**src/rtl/mem_copy_engine.sv**
```systemverilog
// Word-granular DMA engine: copies LEN words SRC->DST (read-then-write per word)
// or fills LEN words at DST with a pattern, on a single combinational-read RAM port.
module mem_copy_engine #(
    parameter int MEMORY_BUS_WIDTH = 32,
    parameter int ADDR_WIDTH       = 16,
    parameter int LEN_WIDTH        = 16
) (
    input  logic                        clock,
    input  logic                        reset,
    input  logic                        start_in,
    input  logic                        op_in,
    input  logic [ADDR_WIDTH-1:0]       src_in,
    input  logic [ADDR_WIDTH-1:0]       dst_in,
    input  logic [LEN_WIDTH-1:0]        len_in,
    input  logic [MEMORY_BUS_WIDTH-1:0] pattern_in,
    input  logic                        abort_in,
    output logic                        busy_out,
    output logic                        done_out,
    output logic [LEN_WIDTH-1:0]        words_out,
    output logic                        mem_enable_out,
    output logic                        mem_wb_out,
    output logic [ADDR_WIDTH-1:0]       mem_addr_out,
    output logic [MEMORY_BUS_WIDTH-1:0] mem_data_out,
    input  logic [MEMORY_BUS_WIDTH-1:0] mem_data_in
);

    typedef enum logic [2:0] {IDLE, RD, WR, FILL, DONE} state_t;

    typedef struct packed {
        logic                        op;
        logic [ADDR_WIDTH-1:0]       src;
        logic [ADDR_WIDTH-1:0]       dst;
        logic [LEN_WIDTH-1:0]        len;
        logic [MEMORY_BUS_WIDTH-1:0] pattern;
    } req_t;

    state_t                state, state_nxt;
    req_t                  req;
    logic [MEMORY_BUS_WIDTH-1:0] data_q;
    logic [LEN_WIDTH-1:0]  words;
    logic                  last;

    // words doubles as the per-word index i; last is true on the LEN-th write
    assign last      = ((words + LEN_WIDTH'(1)) == req.len);
    assign words_out = words;

    always_ff @(posedge clock) begin
        if (!reset) begin
            state  <= IDLE;
            req    <= '0;
            data_q <= '0;
            words  <= '0;
        end else begin
            state <= state_nxt;
            case (state)
                IDLE: if (start_in) begin
                    req   <= '{op: op_in, src: src_in, dst: dst_in,
                               len: len_in, pattern: pattern_in};
                    words <= '0;
                end
                RD:       data_q <= mem_data_in;
                WR, FILL: words  <= words + LEN_WIDTH'(1);
                default: ;
            endcase
        end
    end

    always_comb begin
        state_nxt = state;
        case (state)
            IDLE: if (start_in) begin
                if (len_in == '0) state_nxt = DONE;
                else if (op_in)   state_nxt = FILL;
                else              state_nxt = RD;
            end
            // an aborted read is simply dropped; no write follows it
            RD:      state_nxt = abort_in ? DONE : WR;
            WR:      state_nxt = (abort_in || last) ? DONE : RD;
            FILL:    state_nxt = (abort_in || last) ? DONE : FILL;
            DONE:    state_nxt = IDLE;
            default: state_nxt = IDLE;
        endcase
    end

    always_comb begin
        busy_out       = 1'b0;
        done_out       = 1'b0;
        mem_enable_out = 1'b0;
        mem_wb_out     = 1'b0;
        mem_addr_out   = '0;
        mem_data_out   = '0;
        case (state)
            RD: begin
                busy_out       = 1'b1;
                mem_enable_out = 1'b1;
                mem_addr_out   = req.src + ADDR_WIDTH'(words);
            end
            WR: begin
                busy_out       = 1'b1;
                mem_enable_out = 1'b1;
                mem_wb_out     = 1'b1;
                mem_addr_out   = req.dst + ADDR_WIDTH'(words);
                mem_data_out   = data_q;
            end
            FILL: begin
                busy_out       = 1'b1;
                mem_enable_out = 1'b1;
                mem_wb_out     = 1'b1;
                mem_addr_out   = req.dst + ADDR_WIDTH'(words);
                mem_data_out   = req.pattern;
            end
            DONE:    done_out = 1'b1;
            default: ;
        endcase
    end

endmodule

```
**config.mk**
```make
export PLATFORM = asap7
export DESIGN_NAME = mem_copy_engine
export DESIGN_NICKNAME = d
export VERILOG_FILES = /design/src/rtl/mem_copy_engine.sv
export SDC_FILE = /design/constraint.sdc
export NUM_CORES = 1
export LEC_CHECK = 0
export BUFFER_PORTS_ARGS = -buffer_cell BUFx2_ASAP7_75t_R
export CAP_MARGIN = 10
export CORE_MARGIN = 0.75
export CORE_UTILIZATION = 23
export CORNER = BC
export CTS_CLUSTER_SIZE = 8
export DETAILED_ROUTE_END_ITERATION = 6
export PLACE_DENSITY_LB_ADDON = 0.25
export SYNTH_ARGS = -nofsm -noshare
export SYNTH_HDL_FRONTEND = slang
export SYNTH_SLANG_ARGS = --single-unit
```
**constraint.sdc**
```tcl
# times in ps, capacitances in fF
create_clock -name clock -period 1335 [get_ports clock]
set_clock_uncertainty 5 [all_clocks]
set_input_delay 267 -clock clock [delete_from_list [all_inputs] [get_ports clock]]
set_output_delay 267 -clock clock [all_outputs]
set_load 5 [all_outputs]
```
======== Word level (Yosys, flattened, before mapping) ========
Index checks and enable logic that the tools add are counted.
cells by class
  $add $sub $neg .......................... 3
  equality and inequality tests ........... 6
  multiplexer cells ....................... 14
  reduce and logical (&&, ||, !) cells .... 8
operators with widths
  operator               count
  $pmux 16 s2            2
  $pmux 32 s2            1
  $add 16x16->16         2
  $add 16x1->16 const B  1
  $eq 16x16->1           1
  $logic_not 16->1       1
  $mux 16                1
  $mux 3                 5
  $pmux 3 s4             1
  $eq 3x2->1 const B     2
  $reduce_and 2->1       2
  $eq 3x1->1 const B     1
  $eq 3x3->1 const B     1
  $logic_not 3->1        1
  $mux 1                 3
  $reduce_or 3->1        1
  $mux 2                 1
  $ne 2x2->1 const B     1
  $reduce_bool 2->1      1
  $reduce_or 2->1        1
  $logic_or 1x1->1       1
storage, ports and cells
  bits in registers ....................... 131
  bits of input ports ..................... 117
  output and inout bits ................... 68
  word-level logic and storage cells ...... 38

======== Longest topological paths before layout ========
Gate-level depths: netlist of run 1.
  depth in word-level cells ............... 5
  mapped depth ............................ 16
  gate-level depth less buffers ........... 13

======== Least setup slack after synthesis of run 1 ========
OpenSTA, ideal clock, no wires.
  path kind ............................... flip-flop to output port
  from .................................... reg state[0]
  to ...................................... out mem_addr_out[12]
  arrival time ............................ 352.0 ps
  required time ........................... 1063.0 ps
  setup slack ............................. 711.0 ps
  stages on the path, launching flop included .. 17
  buffers on the path ..................... 4
  cells stage by stage .................... DFFHQNx1 -> BUFx2 -> INVx1 -> BUFx2 -> NAND2x1 -> BUFx2 -> BUFx2 -> AOI21x1 -> FAx1 -> INVx1 -> NAND3x1 -> AO31x2 -> AO32x1 -> OA21x2 -> OA21x2 -> XNOR2x2 -> AND2x2
on the way
  cells in the longest elaborated chain, start to end .. 3
  elaborated cells on any way between the ends .. 5
  those cells by class .................... 3 x eq/ne; 1 x mux; 1 x reduce/logical
RTL lines
  element                           RTL line  source
  from (decl)                       37        state_t state, state_nxt;
  from (signal assigned)            54        state <= state_nxt;
  $eq 3x2->1                        92        case (state)
  $reduce_or 2->1 (no source line)  n/a
  $pmux 16 s2 (*)                   92
  to (decl)                         22        output logic [ADDR_WIDTH-1:0] mem_addr_out,
Every way passes the cells marked *; elsewhere a longest branch is shown, timed or not.

======== Worst setup path in the final report of run 1 ========
Ends and elaborated chain as after synthesis.

==> impl_metrics.xml, run 1 <==
<?xml version="1.0" encoding="UTF-8"?>
<metrics>
  <group name="setup_path">
    <metric name="timing_worst_setup_path_type" unit="">reg2out</metric>
    <metric name="startpoint" unit="">state[0]$_SDFFE_PN0P_</metric>
    <metric name="crit_path_max_fanout" unit="">23</metric>
    <metric name="worst_r2r_endpoint" unit="">state[2]$_SDFFE_PN0P_</metric>
    <metric name="worstSetupStartpointType" unit="">register</metric>
    <metric name="worstReg2RegStart" unit="">words_out[1]$_SDFFE_PN0P_</metric>
    <metric name="worst_r2r_path_depth" unit="">9</metric>
    <metric name="timing.critical_path.arrival" unit="ps">448</metric>
    <metric name="worst_ep_required_time" unit="ps">1063</metric>
    <metric name="endpoint_kind" unit="">primary output</metric>
    <metric name="timing.reg2reg.setup_slack" unit="ps">995</metric>
  </group>
  <group name="synth">
    <metric name="post_synthesis_sequential_area_ratio" unit="%">34.2</metric>
    <metric name="synth.cells.most_frequent" unit="">147 x OA211x2_ASAP7_75t_R, 131 x DFFHQNx1_ASAP7_75t_R, 130 x NAND2x1_ASAP7_75t_R, 68 x INVx1_ASAP7_75t_R, 65 x BUFx2_ASAP7_75t_R</metric>
    <metric name="flip_flop_cell_with_the_highest_count_after_synthesis" unit="">DFFHQNx1_ASAP7_75t_R</metric>
    <metric name="yosys_register_bits" unit="">131</metric>
    <metric name="netlist.area_leader.share" unit="%">34.2</metric>
    <metric name="synthesis.yosys.warnings" unit="">1</metric>
    <metric name="synthesis.nets" unit="">1000</metric>
    <metric name="synth_top_cell_by_area" unit="">DFFHQNx1_ASAP7_75t_R</metric>
    <metric name="netlist_area" unit="sq um">112</metric>
    <metric name="synthDistinctLibCells" unit="">40</metric>
    <metric name="synth_area_leaders" unit="">DFFHQNx1_ASAP7_75t_R 34%, OA211x2_ASAP7_75t_R 15%, NAND2x1_ASAP7_75t_R 10%</metric>
    <metric name="ffs_w_async_s_r_synth" unit="%">0</metric>
    <metric name="synthesis.instances" unit="">882</metric>
    <metric name="yosys.cell_count.top_type" unit="">OA211x2_ASAP7_75t_R</metric>
    <metric name="mean_post_synth_cell_area" unit="sq um">0.127</metric>
  </group>
  <group name="drt">
    <metric name="total_drc_errors_in_the_routed_layout" unit="">0</metric>
    <metric name="routed_via_density" unit="">7.05</metric>
    <metric name="m3_length" unit="microns">1450</metric>
    <metric name="detail_route.wl_per_cell" unit="microns">2.63</metric>
    <metric name="dr_vias" unit="">8380</metric>
    <metric name="drt-m2-wl" unit="microns">1310</metric>
    <metric name="m4RoutedLength" unit="microns">257</metric>
    <metric name="firstDrtPassIters" unit="">4</metric>
    <metric name="antenna_left" unit="">0</metric>
    <metric name="drt_first_iter_violations" unit="">172</metric>
    <metric name="finalWirelength" unit="microns">3130</metric>
  </group>
  <group name="clock_tree">
    <metric name="cts_setup_buffers" unit="">0</metric>
    <metric name="post_cts.resized_instances" unit="">0</metric>
    <metric name="tritoncts_num_sinks" unit="">131</metric>
    <metric name="clock_pin_slew_reported_for_the_worst_setup_and_hold_paths_after_clock_tree_synthesis" unit="ps">10</metric>
    <metric name="cts_tree" unit="">built</metric>
    <metric name="worst_skew_pair.late_latency" unit="ps">59</metric>
    <metric name="cts_max_path_buffers" unit="">2</metric>
    <metric name="cts_hold_buffers" unit="">0</metric>
    <metric name="h-tree-depth" unit="">4</metric>
    <metric name="cts_buffers" unit="">17</metric>
    <metric name="cts_root_buffer" unit="">BUFx8_ASAP7_75t_R</metric>
  </group>
  <group name="floorplanning">
    <metric name="fp.coreArea" unit="sq um">482</metric>
    <metric name="design.die.area" unit="sq um">554</metric>
    <metric name="core.rowCount" unit="">81</metric>
    <metric name="die_h" unit="microns">23.5</metric>
    <metric name="io_pins" unit="">185</metric>
    <metric name="die_width" unit="microns">23.5</metric>
    <metric name="initial_core_util" unit="%">23.2</metric>
  </group>
  <group name="layout">
    <metric name="drive_above_1_share" unit="%">54.3</metric>
    <metric name="synthToLayoutAreaGrowth" unit="%">18.5</metric>
    <metric name="final_core_util" unit="%">27.5</metric>
    <metric name="layout.nets" unit="">1131</metric>
    <metric name="insertedDiodeCount" unit="">0</metric>
  </group>
  <group name="placement">
    <metric name="port_buffers" unit="">184</metric>
    <metric name="hpwl" unit="microns">2270</metric>
    <metric name="place_congestion" unit="">0.555</metric>
  </group>
  <group name="sta">
    <metric name="worst-slew-pin-transition" unit="ps">221</metric>
    <metric name="timing.final.crit_share" unit="%">53.9</metric>
    <metric name="final_hold_viol_count" unit="">0</metric>
    <metric name="final_setup_vio_count" unit="">0</metric>
    <metric name="max_clock_freq" unit="MHz">1390</metric>
    <metric name="report.final.slew_viol_count" unit="">0</metric>
    <metric name="rsz0062_at_grt" unit="">false</metric>
    <metric name="setup_total_negative_slack" unit="ps">0</metric>
    <metric name="timing.final.crit_period" unit="ps">720</metric>
    <metric name="timing.slew.headroom" unit="%">30.8</metric>
  </group>
  <group name="global_route">
    <metric name="first_global_vias" unit="">7890</metric>
    <metric name="global_route_usage_over_all_layers" unit="%">6.76</metric>
    <metric name="grt.overflow.total" unit="">0</metric>
    <metric name="wire_length_of_the_first_global_routing_pass" unit="microns">4590</metric>
    <metric name="pin_count_of_the_biggest_net_entering_global_routing" unit="">126</metric>
  </group>
  <group name="pwr">
    <metric name="power.density_cell_area" unit="mW/mm^2">4880</metric>
    <metric name="power.leakage" unit="uW">0.0895</metric>
    <metric name="worst_ir_drop_vdd" unit="uV">1370</metric>
  </group>
  <group name="status">
    <metric name="status" unit="">finished, final reports clean</metric>
  </group>
  <group name="min_path">
    <metric name="worstHoldStart" unit="">req[9]$_SDFFE_PN0P_</metric>
    <metric name="min_delay_path_depth" unit="">2</metric>
    <metric name="hold_path.class" unit="">reg2reg</metric>
    <metric name="hold-path-endpoint" unit="">req[9]$_SDFFE_PN0P_</metric>
  </group>
  <group name="job">
    <metric name="drv_cap" unit="">0</metric>
  </group>
</metrics>
[flip-flops by register name, summed over array words and instances (netlist names)]
signal / cells
data_q: 32
req: 80
state: 3
words_out: 16
[stage by stage]
step | cells | power, uW | area [sq um] | hold WS, ps | worst slack (ps)
2_1_floorplan | 882 | 377 | 112 | 45.1 | 711
3_3_place_gp | 1156 | 413 | 124 | 45.9 | 681
3_5_place_dp | 1156 | 413 | 124 | 46.0 | 677
4_1_cts | 1188 | 648 | 132 | 46.5 | 613
5_1_grt | 1188 | 666 | 132 | 47.1 | 598
6_report | 1188 | 645 | 132 | 46.3 | 615
[layout make-up]
cell class	count	area, sq um
fillers	2259	349
multi-input cells	606	64.5
flip-flops and latches	131	38.2
repair buffers	189	13.9
clock buffers	26	7.26
well taps	162	4.72
inverters	68	2.97
clock inverters	6	0.802
[worst max-delay path, cell delays in order, from the launching register on]
cell and delay, ps:
DFFHQNx2_ASAP7_75t_R 58, INVx1_ASAP7_75t_R 58, NAND2x2_ASAP7_75t_R 35, AO21x1_ASAP7_75t_R 23, NOR2x1_ASAP7_75t_R 14, FAx1_ASAP7_75t_R 27
INVx1_ASAP7_75t_R 14, NAND3x1_ASAP7_75t_R 16, AO31x2_ASAP7_75t_R 19, AO32x1_ASAP7_75t_R 24, OA21x2_ASAP7_75t_R 22, OA21x2_ASAP7_75t_R 17
XNOR2x2_ASAP7_75t_R 24, AND2x2_ASAP7_75t_R 13, BUFx2_ASAP7_75t_R 19
[power breakdown]
| part | internal, uW | leakage (uW) | total [uW] | switching, uW |
|---|---|---|---|---|
| registers | 185 | 0.0213 | 202 | 17.2 |
| clock network | 159 | 0.00770 | 236 | 77.3 |
| logic | 104 | 0.0605 | 207 | 103 |
[worst max path at each step]
stage / to / slack [ps] / cells past startpoint
after floorplan: mem_addr_out[12] / 711 / 16
after global placement: mem_addr_out[12] / 681 / 14
after detailed placement: mem_addr_out[12] / 677 / 14
after CTS: mem_addr_out[12] / 613 / 14
after global routing: mem_addr_out[12] / 598 / 14
final: mem_addr_out[12] / 615 / 14
[cell families (layout without fill, tap and decap cells)]
kind of cell    after synthesis  in the layout  synth area share [%]
compound gates              235            235                  24.1
simple gates                317            317                  26.0
buf+inv                     145            289                  8.21
flops                       131            131                  34.2
fa+ha+maj                    10             10                  1.24
xor+xnor                     44             44                  6.31
[routing by layer]
| metal | GRT usage (%) | part of all wire (%) |
|---|---|---|
| M7 | 0 | 0 |
| M6 | 0 | 0 |
| M5 | 2.02 | 3.4 |
| M4 | 2.77 | 8.2 |
| M3 | 13.0 | 46 |
| M2 | 15.4 | 42 |
[placed cells by master, fill, tap and decap left out, types with 2 or more instances in the layout]
cell type | Yosys | final
BUFx2_ASAP7_75t_R | 65 | 186
OA211x2_ASAP7_75t_R | 147 | 147
DFFHQNx1_ASAP7_75t_R | 131 | 130
NAND2x1_ASAP7_75t_R | 130 | 128
INVx1_ASAP7_75t_R | 68 | 68
OR2x2_ASAP7_75t_R | 55 | 55
OA21x2_ASAP7_75t_R | 45 | 45
XNOR2x2_ASAP7_75t_R | 39 | 39
AND3x1_ASAP7_75t_R | 30 | 30
AND2x2_ASAP7_75t_R | 22 | 22
NOR2x1_ASAP7_75t_R | 19 | 19
OR4x1_ASAP7_75t_R | 19 | 19
OR3x1_ASAP7_75t_R | 18 | 18
AO21x1_ASAP7_75t_R | 17 | 17
BUFx16f_ASAP7_75t_R | 0 | 16
AOI21x1_ASAP7_75t_R | 13 | 13
MAJx2_ASAP7_75t_R | 9 | 9
NOR3x1_ASAP7_75t_R | 8 | 8
OR5x1_ASAP7_75t_R | 7 | 7
XOR2x2_ASAP7_75t_R | 5 | 5
AND4x1_ASAP7_75t_R | 4 | 4
INVx5_ASAP7_75t_R | 0 | 4
BUFx3_ASAP7_75t_R | 4 | 4
BUFx12_ASAP7_75t_R | 0 | 3
NAND2x2_ASAP7_75t_R | 0 | 2
AO31x2_ASAP7_75t_R | 2 | 2
OAI21x1_ASAP7_75t_R | 2 | 2
BUFx24_ASAP7_75t_R | 0 | 2
BUFx4f_ASAP7_75t_R | 2 | 2
(Power assumes the default switching activity.)
==> inputs of run 2 (changes only) <==
Clock period 1335 ps to 575 ps, I/O delays scaled along.
==> run 2 against run 1 <==
Die area did not move. Sequential power rose by 130%. Non-clock buffer count rose by 2. Final cell count rose by 0.17%. Combinational power rose by 130%. Cell area rose by 0.19%. Routed wire length fell by 1.5%. Critical path type unchanged. Largest power group unchanged.
==> impl_metrics.xml, run 2 (same netlist as run 1, synthesis figures left out) <==
<?xml version="1.0" encoding="UTF-8"?>
<metrics>
  <group name="status">
    <metric name="status" unit="">finished, final reports clean</metric>
  </group>
  <group name="sta">
    <metric name="timing.slew.headroom" unit="%">37.9</metric>
    <metric name="rsz0062_at_grt" unit="">false</metric>
    <metric name="worst-slew-pin-transition" unit="ps">199</metric>
    <metric name="setup_total_negative_slack" unit="ps">0</metric>
    <metric name="max_clock_freq" unit="MHz">1820</metric>
    <metric name="timing.final.crit_share" unit="%">95.8</metric>
    <metric name="final_hold_viol_count" unit="">0</metric>
    <metric name="final_setup_vio_count" unit="">0</metric>
    <metric name="timing.final.crit_period" unit="ps">551</metric>
    <metric name="report.final.slew_viol_count" unit="">0</metric>
    <metric name="postLayoutSetupSlackWorst" unit="ps">24.2</metric>
  </group>
  <group name="pwr">
    <metric name="power.sequential.fraction" unit="%">31.4</metric>
    <metric name="p_sw" unit="uW">456</metric>
    <metric name="internal-power" unit="uW">1040</metric>
    <metric name="power.leakage" unit="uW">0.0897</metric>
    <metric name="power.share.switching" unit="%">30.5</metric>
    <metric name="worst_ir_drop_vdd" unit="uV">3460</metric>
    <metric name="power.density_cell_area" unit="mW/mm^2">11300</metric>
    <metric name="clkPwrFrac" unit="%">37.0</metric>
    <metric name="share_comb_of_total_power" unit="%">31.6</metric>
  </group>
  <group name="drt">
    <metric name="m4RoutedLength" unit="microns">244</metric>
    <metric name="firstDrtPassIters" unit="">3</metric>
    <metric name="finalWirelength" unit="microns">3080</metric>
    <metric name="total_drc_errors_in_the_routed_layout" unit="">0</metric>
    <metric name="drt-m2-wl" unit="microns">1300</metric>
    <metric name="antenna_left" unit="">0</metric>
    <metric name="detail_route.wl_per_cell" unit="microns">2.59</metric>
    <metric name="drt_first_iter_violations" unit="">210</metric>
    <metric name="m3_length" unit="microns">1420</metric>
    <metric name="dr_vias" unit="">8442</metric>
    <metric name="routed_via_density" unit="">7.09</metric>
  </group>
  <group name="global_route">
    <metric name="grt.overflow.total" unit="">0</metric>
    <metric name="wire_length_of_the_first_global_routing_pass" unit="microns">4550</metric>
    <metric name="global_route_usage_over_all_layers" unit="%">6.68</metric>
    <metric name="first_global_vias" unit="">7986</metric>
    <metric name="pin_count_of_the_biggest_net_entering_global_routing" unit="">67</metric>
  </group>
  <group name="clock_tree">
    <metric name="cts_root_buffer" unit="">BUFx8_ASAP7_75t_R</metric>
    <metric name="tritoncts_num_sinks" unit="">131</metric>
    <metric name="cts_hold_buffers" unit="">0</metric>
    <metric name="cts_tree" unit="">built</metric>
    <metric name="h-tree-depth" unit="">4</metric>
    <metric name="post_cts.resized_instances" unit="">0</metric>
    <metric name="cts_buffers" unit="">17</metric>
    <metric name="cts_max_path_buffers" unit="">2</metric>
    <metric name="clock_pin_slew_reported_for_the_worst_setup_and_hold_paths_after_clock_tree_synthesis" unit="ps">10</metric>
    <metric name="worst_skew_pair.late_latency" unit="ps">60</metric>
    <metric name="cts_setup_buffers" unit="">0</metric>
  </group>
  <group name="floorplanning">
    <metric name="io_pins" unit="">185</metric>
    <metric name="die_h" unit="microns">23.5</metric>
    <metric name="initial_core_util" unit="%">23.2</metric>
    <metric name="core.rowCount" unit="">81</metric>
    <metric name="die_width" unit="microns">23.5</metric>
    <metric name="fp.coreArea" unit="sq um">482</metric>
    <metric name="design.die.area" unit="sq um">554</metric>
  </group>
  <group name="layout">
    <metric name="max_flop_register" unit="">req</metric>
    <metric name="synthToLayoutAreaGrowth" unit="%">18.7</metric>
    <metric name="n_fill_cell" unit="">2209</metric>
    <metric name="final_core_util" unit="%">27.5</metric>
    <metric name="largest_register_ffs" unit="">80</metric>
    <metric name="layout.cells.most_common_list" unit="">185 x BUFx2_ASAP7_75t_R, 147 x OA211x2_ASAP7_75t_R, 130 x DFFHQNx1_ASAP7_75t_R</metric>
    <metric name="mostFrequentLayoutCell" unit="">BUFx2_ASAP7_75t_R</metric>
    <metric name="drive_above_1_share" unit="%">54.4</metric>
    <metric name="insertedDiodeCount" unit="">0</metric>
    <metric name="final_area" unit="sq um">133</metric>
    <metric name="layout.nets" unit="">1133</metric>
  </group>
  <group name="placement">
    <metric name="place_congestion" unit="">0.566</metric>
    <metric name="port_buffers" unit="">184</metric>
    <metric name="place_area" unit="sq um">124</metric>
    <metric name="hpwl" unit="microns">2270</metric>
    <metric name="setup_slack_placement" unit="ps">88.4</metric>
  </group>
  <group name="job">
    <metric name="drv_cap" unit="">0</metric>
  </group>
  <group name="min_path">
    <metric name="worstHoldStart" unit="">req[9]$_SDFFE_PN0P_</metric>
    <metric name="hold_path.class" unit="">reg2reg</metric>
  </group>
  <group name="setup_path">
    <metric name="worst_ep_required_time" unit="ps">455</metric>
    <metric name="timing.critical_path.arrival" unit="ps">431</metric>
    <metric name="crit_path_max_fanout" unit="">23</metric>
    <metric name="worstSetupStartpointType" unit="">register</metric>
    <metric name="timing_worst_setup_path_type" unit="">reg2out</metric>
    <metric name="worstReg2RegStart" unit="">words_out[1]$_SDFFE_PN0P_</metric>
    <metric name="startpoint" unit="">state[0]$_SDFFE_PN0P_</metric>
    <metric name="endpoint_kind" unit="">primary output</metric>
  </group>
</metrics>
## run 2: power groups by stage
stage / logic (uW) / clock network (uW) / registers (uW)
floorplan: 406 / 0 / 470
global placement: 473 / 0 / 481
detailed placement: 474 / 0 / 480
CTS: 475 / 563 / 471
global route: 498 / 574 / 473
finish: 473 / 554 / 470
## run 2: worst max-delay path: stages (launching register included)
cell,delay (ps)
DFFHQNx2_ASAP7_75t_R,66
INVx1_ASAP7_75t_R,10
BUFx3_ASAP7_75t_R,27
NAND2x2_ASAP7_75t_R,26
AO21x1_ASAP7_75t_R,23
NOR2x1_ASAP7_75t_R,13
FAx1_ASAP7_75t_R,27
INVx1_ASAP7_75t_R,13
NAND3x1_ASAP7_75t_R,16
AO31x2_ASAP7_75t_R,19
AO32x1_ASAP7_75t_R,24
OA21x2_ASAP7_75t_R,23
OA21x2_ASAP7_75t_R,18
XNOR2x2_ASAP7_75t_R,24
AND2x2_ASAP7_75t_R,13
BUFx2_ASAP7_75t_R,19
## run 2: final timing paths
check                                to  slack (ps)  depth (start not counted)
hold reg to reg     req[9]$_SDFFE_PN0P_          46                          2
hold / removal      req[9]$_SDFFE_PN0P_          46                          2
setup reg to reg  state[2]$_SDFFE_PN0P_         236                          9
setup / recovery       mem_addr_out[12]          24                         15
## run 2: layout make-up
class	instances	area, sq um	share of cell area, %
sequential	131	38.2	28.8
inverter	68	2.97	2.24
timing repair buffer	191	14.0	10.6
clock buffer	26	7.42	5.60
clock inverter	6	0.773	0.583
tap	162	4.72	3.56
multi-input combinational	606	64.5	48.6
## run 2: metal layers
layer	up-vias	part of all wire (%)	global-route usage, %
M7	-	0	0
M6	0	0	0
M5	0	3.7	2.27
M4	117	7.9	2.79
M3	438	46	12.8
M2	4574	42	15.0
M1	3313	-	-
## run 2: metrics by stage
| stage | total power, uW | hold slack [ps] | std cells |
|---|---|---|---|
| final | 1500 | 46.4 | 1190 |
| after global routing | 1550 | 46.7 | 1190 |
| after CTS | 1510 | 46.5 | 1190 |
| after detailed placement | 954 | 45.9 | 1158 |
| after global placement | 954 | 45.9 | 1158 |
| after floorplan | 876 | 45.1 | 882 |
==> inputs of run 3 (changes only) <==
Settings changed: ABC_AREA from default to 1, GPL_ROUTABILITY_DRIVEN from default to 0.
==> run 3 against run 2 <==
Routed wire length rose by 7.1%. Clock power barely moved. Cell area rose by 5.9%. Synthesized cell count rose by 11%. Register-to-register slack improved by 45 ps. Sequential power fell by 3%. Critical path type unchanged. Largest cell class unchanged.
==> impl_metrics.xml, run 3 <==
<?xml version="1.0" encoding="UTF-8"?>
<metrics>
  <group name="clock_tree">
    <metric name="clock_pin_slew_reported_for_the_worst_setup_and_hold_paths_after_clock_tree_synthesis" unit="ps">10</metric>
    <metric name="h-tree-depth" unit="">4</metric>
    <metric name="post_cts.resized_instances" unit="">0</metric>
    <metric name="cts_hold_buffers" unit="">0</metric>
    <metric name="cts_max_path_buffers" unit="">2</metric>
    <metric name="cts_buffers" unit="">17</metric>
    <metric name="cts_setup_buffers" unit="">0</metric>
    <metric name="cts_tree" unit="">built</metric>
    <metric name="cts_root_buffer" unit="">BUFx8_ASAP7_75t_R</metric>
    <metric name="tritoncts_num_sinks" unit="">131</metric>
    <metric name="worst_skew_pair.late_latency" unit="ps">59</metric>
  </group>
  <group name="synth">
    <metric name="yosys.cell_count.top_type" unit="">OA21x2_ASAP7_75t_R</metric>
    <metric name="synthesis.nets" unit="">1093</metric>
    <metric name="netlist_area" unit="sq um">117</metric>
    <metric name="mean_post_synth_cell_area" unit="sq um">0.120</metric>
    <metric name="synth_area_leaders" unit="">DFFHQNx1_ASAP7_75t_R 33%, OA21x2_ASAP7_75t_R 15%, NAND2x1_ASAP7_75t_R 8.2%</metric>
    <metric name="ffs_w_async_s_r_synth" unit="%">0</metric>
    <metric name="netlist.area_leader.share" unit="%">32.5</metric>
    <metric name="synth_top_cell_by_area" unit="">DFFHQNx1_ASAP7_75t_R</metric>
    <metric name="yosys_register_bits" unit="">131</metric>
    <metric name="synthesis.instances" unit="">975</metric>
    <metric name="synthDistinctLibCells" unit="">34</metric>
    <metric name="synth.cells.most_frequent" unit="">167 x OA21x2_ASAP7_75t_R, 151 x INVx1_ASAP7_75t_R, 131 x DFFHQNx1_ASAP7_75t_R, 110 x NAND2x1_ASAP7_75t_R, 61 x NOR2x1_ASAP7_75t_R</metric>
    <metric name="flip_flop_cell_with_the_highest_count_after_synthesis" unit="">DFFHQNx1_ASAP7_75t_R</metric>
    <metric name="post_synthesis_sequential_area_ratio" unit="%">32.5</metric>
    <metric name="synthesis.yosys.warnings" unit="">1</metric>
  </group>
  <group name="global_route">
    <metric name="first_global_vias" unit="">8478</metric>
    <metric name="global_route_usage_over_all_layers" unit="%">6.93</metric>
    <metric name="pin_count_of_the_biggest_net_entering_global_routing" unit="">74</metric>
    <metric name="grt.overflow.total" unit="">0</metric>
    <metric name="wire_length_of_the_first_global_routing_pass" unit="microns">4940</metric>
  </group>
  <group name="pwr">
    <metric name="power.density_cell_area" unit="mW/mm^2">10400</metric>
    <metric name="share_comb_of_total_power" unit="%">30.3</metric>
    <metric name="clkPwrFrac" unit="%">38.3</metric>
    <metric name="power.share.switching" unit="%">32.0</metric>
    <metric name="internal-power" unit="uW">991</metric>
    <metric name="power.leakage" unit="uW">0.0913</metric>
    <metric name="worst_ir_drop_vdd" unit="uV">3120</metric>
    <metric name="power.sequential.fraction" unit="%">31.4</metric>
    <metric name="p_sw" unit="uW">466</metric>
  </group>
  <group name="setup_path">
    <metric name="timing.critical_path.arrival" unit="ps">397</metric>
    <metric name="critical-path-top-delay-family" unit="">simple AND/OR/NAND/NOR gates</metric>
    <metric name="worst_ep_required_time" unit="ps">455</metric>
    <metric name="crit_path_max_fanout" unit="">33</metric>
    <metric name="cp_num_buf_inv" unit="">4</metric>
    <metric name="endpoint_kind" unit="">primary output</metric>
    <metric name="worst_path_max_delay_cell" unit="">DFFHQNx1_ASAP7_75t_R</metric>
    <metric name="timing_worst_setup_path_type" unit="">reg2out</metric>
    <metric name="worst_path_largest_cell_delay" unit="ps">67</metric>
    <metric name="worstSetupStartpointType" unit="">register</metric>
    <metric name="critical_path.cell_chain" unit="">INVx4 -&gt; NOR2x2 -&gt; NAND2x2 -&gt; BUFx3 -&gt; AOI211x1 -&gt; NOR2x1 -&gt; NAND2x1 -&gt; INVx1 -&gt; NAND2x1 -&gt; NOR2x1 -&gt; OAI21x1 -&gt; NAND3x1 -&gt; AOI21x1 -&gt; BUFx2</metric>
  </group>
  <group name="floorplanning">
    <metric name="die_width" unit="microns">24.1</metric>
    <metric name="initial_core_util" unit="%">23.2</metric>
    <metric name="io_pins" unit="">185</metric>
    <metric name="fp.coreArea" unit="sq um">506</metric>
    <metric name="design.die.area" unit="sq um">581</metric>
    <metric name="core.rowCount" unit="">83</metric>
    <metric name="die_h" unit="microns">24.1</metric>
  </group>
  <group name="placement">
    <metric name="port_buffers" unit="">184</metric>
    <metric name="hpwl" unit="microns">2510</metric>
    <metric name="setup_slack_placement" unit="ps">115</metric>
  </group>
  <group name="drt">
    <metric name="routed_via_density" unit="">6.83</metric>
    <metric name="dr_vias" unit="">8914</metric>
    <metric name="total_drc_errors_in_the_routed_layout" unit="">0</metric>
    <metric name="firstDrtPassIters" unit="">4</metric>
    <metric name="antenna_left" unit="">0</metric>
    <metric name="drt_first_iter_violations" unit="">133</metric>
    <metric name="finalWirelength" unit="microns">3300</metric>
    <metric name="detail_route.wl_per_cell" unit="microns">2.53</metric>
  </group>
  <group name="layout">
    <metric name="drive_above_1_share" unit="%">44.7</metric>
    <metric name="final_core_util" unit="%">27.8</metric>
    <metric name="layout.nets" unit="">1245</metric>
    <metric name="largest_register_ffs" unit="">80</metric>
    <metric name="mostFrequentLayoutCell" unit="">BUFx2_ASAP7_75t_R</metric>
    <metric name="insertedDiodeCount" unit="">0</metric>
    <metric name="area.sequential" unit="sq um">38.2</metric>
    <metric name="n_fill_cell" unit="">2303</metric>
    <metric name="max_flop_register" unit="">req</metric>
    <metric name="synthToLayoutAreaGrowth" unit="%">19.6</metric>
    <metric name="multi_input_comb_area" unit="sq um">67.2</metric>
    <metric name="layout.cells.most_common_list" unit="">184 x BUFx2_ASAP7_75t_R, 167 x OA21x2_ASAP7_75t_R, 150 x INVx1_ASAP7_75t_R</metric>
  </group>
  <group name="job">
    <metric name="drv_cap" unit="">0</metric>
  </group>
  <group name="sta">
    <metric name="final_setup_vio_count" unit="">0</metric>
    <metric name="finalHoldWorstSlack" unit="ps">41.0</metric>
    <metric name="rsz0062_at_grt" unit="">false</metric>
    <metric name="timing.final.crit_period" unit="ps">517</metric>
    <metric name="max_clock_freq" unit="MHz">1940</metric>
    <metric name="timing.slew.headroom" unit="%">27.2</metric>
    <metric name="worst-slew-pin-transition" unit="ps">233</metric>
    <metric name="timing.final.crit_share" unit="%">89.8</metric>
    <metric name="postLayoutSetupSlackWorst" unit="ps">58.5</metric>
    <metric name="setup_total_negative_slack" unit="ps">0</metric>
    <metric name="report.final.slew_viol_count" unit="">0</metric>
    <metric name="final_hold_viol_count" unit="">0</metric>
  </group>
  <group name="status">
    <metric name="status" unit="">finished, final reports clean</metric>
  </group>
  <group name="min_path">
    <metric name="hold_path.class" unit="">reg2reg</metric>
  </group>
</metrics>
==> run 3: area by class of cell <==
| type | count | area share, % |
|---|---|---|
| Clock buffer | 22 | 5.04 |
| Clock inverter | 9 | 0.944 |
| Inverter | 160 | 5.12 |
| Multi-Input combinational cell | 624 | 47.8 |
| Sequential cell | 131 | 27.2 |
| Tap cell | 166 | 3.45 |
| Timing Repair Buffer | 193 | 10.4 |
==> run 3: kinds of logic after synthesis <==
family / after synthesis / share of synthesized area [%]
adder cells (fa/ha/maj): 2 / 0.286
flip-flops: 131 / 32.5
AND/OR/NAND/NOR: 249 / 20.9
XOR/XNOR: 34 / 4.66
AO/OA/AOI/OAI: 339 / 31.4
buffers and inverters: 220 / 10.3
==> run 3: power groups by stage <==
stage | Combinational (uW) | Clock [uW] | Sequential [uW]
after floorplan | 382 | 0 | 463
after global placement | 443 | 0 | 468
after detailed placement | 444 | 0 | 468
after CTS | 446 | 564 | 458
after global routing | 466 | 577 | 460
final | 442 | 557 | 458
==> run 3: final timing paths <==
path	end	startpoint	slack, ps	cells after the start
max	mem_addr_out[15]	state[2]$_SDFFE_PN0P_	58	14
min	data_q[26]$_SDFFE_PN0P_	data_q[26]$_SDFFE_PN0P_	41	2
max reg2reg	state[0]$_SDFFE_PN0P_	words_out[6]$_SDFFE_PN0P_	282	12
min reg2reg	data_q[26]$_SDFFE_PN0P_	data_q[26]$_SDFFE_PN0P_	41	2
==> run 3: stage by stage <==
step	power [uW]	std cells	instance area, sq um
floorplan	845	975	117
global placement	911	1272	131
detailed placement	912	1274	132
CTS	1470	1305	141
global route	1500	1305	141
finish	1460	1305	141
==> run 3: worst min-delay path: stages, from the launching register on <==
cell,delay (ps)
DFFHQNx1_ASAP7_75t_R,34
INVx1_ASAP7_75t_R,7
OA21x2_ASAP7_75t_R,16
==> run 3: metal layers <==
| layer | GRT usage (%) | vias up | wire length (microns) |
|---|---|---|---|
| M7 | 0 | - | 0 |
| M6 | 0 | 0 | 0 |
| M5 | 2.00 | 0 | 102 |
| M4 | 2.83 | 77 | 318 |
| M3 | 12.7 | 462 | 1450 |
| M2 | 16.5 | 4845 | 1430 |
| M1 | - | 3530 | - |
